--- src/rtl/key_event_tracker.sv ---
// Commits debounced key changes one at a time, lowest index first, into key_num
// and queues a matching press/release event in a first-word fall-through FIFO.
module key_event_tracker #(
    parameter int unsigned NKEYS = 17,
    parameter int unsigned DEPTH = 8
) (
    input  logic                     clock,
    input  logic                     reset,
    input  logic [NKEYS-1:0]         keys_in,
    output logic [NKEYS-1:0]         key_num,
    output logic                     note_ready,
    output logic                     ev_valid,
    input  logic                     ev_ready,
    output logic [4:0]               ev_key,
    output logic                     ev_press,
    output logic [$clog2(DEPTH):0]   ev_count,
    output logic                     overflow
);

    localparam int unsigned AW = $clog2(DEPTH);
    localparam logic [AW:0] FULL_COUNT = (AW + 1)'(DEPTH);

    logic [NKEYS-1:0] keys_q;
    logic [NKEYS-1:0] pending;
    logic [NKEYS-1:0] lowest;
    logic [AW-1:0]    wr_ptr;
    logic [AW-1:0]    rd_ptr;
    logic [5:0]       mem [DEPTH];
    logic [5:0]       head;
    logic [4:0]       sel_idx;
    logic             sel_press;
    logic             full;
    logic             commit;
    logic             pop;

    assign pending   = keys_q ^ key_num;
    // Two's-complement trick isolates the lowest set bit of pending.
    assign lowest    = pending & (~pending + NKEYS'(1));
    assign sel_press = |(keys_q & lowest);
    assign full      = (ev_count == FULL_COUNT);
    assign commit    = (|pending) && !full;
    assign ev_valid  = (ev_count != '0);
    assign pop       = ev_valid && ev_ready;

    always_comb begin
        sel_idx = '0;
        for (int i = NKEYS - 1; i >= 0; i--) begin
            if (pending[i]) sel_idx = 5'(i);
        end
    end

    always_ff @(posedge clock) begin
        if (reset) begin
            keys_q     <= '0;
            key_num    <= '0;
            note_ready <= 1'b0;
            overflow   <= 1'b0;
            wr_ptr     <= '0;
            rd_ptr     <= '0;
            ev_count   <= '0;
        end else begin
            keys_q     <= keys_in;
            note_ready <= commit;
            if ((|pending) && full) overflow <= 1'b1;
            if (commit) begin
                key_num <= key_num ^ lowest;
                wr_ptr  <= wr_ptr + AW'(1);
            end
            if (pop) rd_ptr <= rd_ptr + AW'(1);
            case ({commit, pop})
                2'b10:   ev_count <= ev_count + (AW + 1)'(1);
                2'b01:   ev_count <= ev_count - (AW + 1)'(1);
                default: ev_count <= ev_count;
            endcase
        end
    end

    // Storage needs no reset: pointers and count gate every read.
    always_ff @(posedge clock) begin
        if (commit && !reset) mem[wr_ptr] <= {sel_idx, sel_press};
    end

    assign head     = mem[rd_ptr];
    assign ev_key   = ev_valid ? head[5:1] : 5'd0;
    assign ev_press = ev_valid ? head[0] : 1'b0;

endmodule

--- config.mk ---
export PLATFORM = asap7
export DESIGN_NAME = key_event_tracker
export DESIGN_NICKNAME = d
export VERILOG_FILES = /design/src/rtl/key_event_tracker.sv
export SDC_FILE = /design/constraint.sdc
export NUM_CORES = 1
export LEC_CHECK = 0
export ABC_CLOCK_PERIOD_IN_PS = 380
export BUFFER_PORTS_ARGS = -buffer_cell BUFx3_ASAP7_75t_R
export CAP_MARGIN = 15
export CORE_ASPECT_RATIO = 0.5
export CORE_MARGIN = 1.5
export CORE_UTILIZATION = 40
export CORNER = BC
export CTS_BUF_LIST = BUFx16f_ASAP7_75t_R
export CTS_CLUSTER_SIZE = 12
export DETAILED_ROUTE_END_ITERATION = 10
export PLACE_DENSITY = 0.69
export SETUP_SLACK_MARGIN = 5.0
export SLEW_MARGIN = 20
export SYNTH_ARGS = -nofsm -noshare
export SYNTH_HDL_FRONTEND = slang
export SYNTH_SLANG_ARGS = --single-unit
--- constraint.sdc ---
# times in ps, capacitances in fF
create_clock -name clock -period 380 [get_ports clock]
set_clock_uncertainty 15 [all_clocks]
set_input_delay 76 -clock clock [delete_from_list [all_inputs] [get_ports clock]]
set_output_delay 76 -clock clock [all_outputs]
set_load 2 [all_outputs]
==> impl_metrics.toml <==
[outcome]
outcome = "complete, no violations"

[timing]
setup_tns_ps = 0
finalSetupViolCount = 0
relSlewSlack_pct = 76.2
rsz0062_at_grt = "no"
drv_slew = 0
period_share_pct = 82.7
finalCriticalPeriod_ps = 314
layout_setup_ws_ps = 65.8
hold_violations = 0
fmax_mhz = 3180
worst_pin_slew_ps = 76.1

[setup_path]
max_stage_delay_ps = 39
critPathRequiredTime_ps = 289
crit_slowest_cell = "DFFHQNx1"
worstPathCellList = "BUFx6f > INVx1 > OA211x2 > OR3x1 > OA211x2 > BUFx3"
reg2reg_from = "key_num[12]$_SDFFE_PP0P_"
cp_max_fo = 31
startpoint_type = "register"
worstSetupPathType = "reg -> out"
worstPathArrival_ps = 223
crit_path_end_kind = "primary output"
crit_top_cell = "OA211x2"

[floorplanning]
core_area_um2 = 185
rows = 35
initial_core_util_pct = 41.5
dieArea_um2 = 289
dieWidth_um = 22.6
die_h_um = 12.8
io_pins = 50

[power_and_ir_drop]
p_leak_uw = 0.0566
peakVddDrop_mv = 5.25
power_density_mw_per_mm2 = 18900

[placement]
portBuffers = 49
place_hpwl_um = 1060
gp_congestion = 0.545
post-place-ws_ps = 84.0

[logic_synthesis]
syn_area_per_cell_um2 = 0.130
synthCells = 592
yosysSeqAreaShare_pct = 36.9
syn_area_um2 = 76.7
ys_ff_latch = 97
synth_flop_cell = "DFFHQNx1"
synthArstFlopShare_pct = 0
synth_cell_types = 35
synth_nets = 613
yosysWarnings = 1

[clocking]
path_clk_slew_ps = 11
cts_buffers = 9
htreeDepth = 3
clk_path_buf_depth = 2
clk_latency_ps = 39
root_buffer = "BUFx16f"
cts_tree = "built"
post-cts-setup-buffer-count = 0
post_cts_resized = 0
cts_hold_buf = 0
cts.sinks = 97

[global_routing]
grt_pass1_wl_um = 2310
grt_start_max_net_pins = 34
grt_usage_pct = 6.08
grt_pass1_vias = 4691
gr-total-overflow = 0

[route]
routed_wl_um = 1440
wl_m4_um = 100
wl_m2_um = 633
dr.pass1.iters = 4
drt-initial-drc-count = 130
ant_nets = 0
vias = 5188
route.m3.wl_um = 668
top_layer = "M5"
drc = 0
wire_per_inst_um = 2.03
routed_via_density = 7.35

[layout]
layout-drive-gt1-share_pct = 41.7
antenna_cells = 0
final_common_cell = "DFFHQNx1"
area_growth_syn_to_layout_pct = 10.5
final_nets = 652
final_cell_mix = "DFFHQNx1 (97), NAND2x1 (85), INVx1 (69), OA21x2 (51), BUFx3 (51)"

[hold_path]
hp-start = "mem[1][2]$_DFFE_PP_"
hold_class = "reg -> reg"

[run]
cap_violations = 0
## area by class of cell
type / instances / area, µm²
clock inverters: 7 / 0.481
inverters: 69 / 3.02
well taps: 70 / 2.04
flip-flops and latches: 97 / 28.3
clock buffers: 9 / 2.89
multi-input cells: 402 / 43.4
fillers: 903 / 100
repair buffers: 52 / 4.61
## logic make-up after synthesis
logic type / count (synthesis) / synth area share [%]
DFF: 97 / 36.9
AOI/OAI and AO/OA: 159 / 24.4
and+or+nand+nor: 201 / 23.5
xor gates and xnor gates: 37 / 7.73
buffers and inverters: 93 / 6.54
adders and majority gates: 5 / 0.950
## flip-flops by register name (all words and copies together) (netlist names), named ones only
| signal | cells |
|---|---|
| mem | 48 |
| key_num | 17 |
| keys_q | 17 |
| ev_count | 4 |
| rd_ptr | 3 |
| wr_ptr | 3 |
| note_ready | 1 |
| overflow | 1 |
## critical path, delay by kind of cell (launching register included)
family	cells	cell delay [ps]
AOI/OAI and AO/OA	2	59
and+or+nand+nor	1	21
buffers and inverters	3	57
DFF	1	39
## final timing paths
kind / endpoint / slack (ps) / cells after the start
setup reg to reg: ev_count[2]$_SDFFE_PP0P_ / 82 / 9
hold / removal: mem[1][2]$_DFFE_PP_ / 30 / 2
hold reg to reg: mem[1][2]$_DFFE_PP_ / 30 / 2
setup / recovery: ev_key[3] / 66 / 6
## per-stage QoR
stage	power (µW)	hold WS, ps	std cells	instance area, µm²	utilization (%)
3_5_place_dp	1230	29.9	690	81.4	44.0
6_report	1600	30.3	706	84.7	45.9
2_1_floorplan	1130	28.9	592	76.7	-
3_3_place_gp	1230	30.0	690	81.4	44.0
5_1_grt	1650	30.5	706	84.7	45.9
4_1_cts	1610	30.0	706	84.7	45.9
## synth_stat cells, types with 7 or more instances
library cell | instances | area [µm²]
OR3x1 | 21 | 1.84
BUFx3 | 7 | 0.612
AND4x1 | 9 | 0.919
AND2x2 | 35 | 3.06
BUFx2 | 15 | 1.09
XOR2x2 | 18 | 2.89
DFFHQNx1 | 97 | 28.3
AND3x1 | 20 | 1.75
INVx1 | 69 | 3.02
AO211x2 | 7 | 1.63
NAND2x1 | 85 | 7.44
OA31x2 | 8 | 1.75
AO21x1 | 33 | 2.89
OA21x2 | 51 | 5.21
OA211x2 | 44 | 5.13
OR4x1 | 16 | 1.63
XNOR2x2 | 19 | 3.05
## metal layers
metal	GRT usage, %	vias to the layer above
M3	11.5	249
M6	0	0
M7	0	-
M4	1.77	44
M5	1.40	0
M1	-	2099
M2	15.0	2796
## power breakdown
| group | total [µW] | leakage [µW] | internal, µW | switching [µW] |
|---|---|---|---|---|
| registers | 622 | 0.0152 | 543 | 79.1 |
| clock network | 383 | 0.00325 | 223 | 160 |
| logic | 594 | 0.0381 | 347 | 247 |
| total | 1600 | 0.0566 | 1110 | 486 |
(Power assumes the default switching activity.)
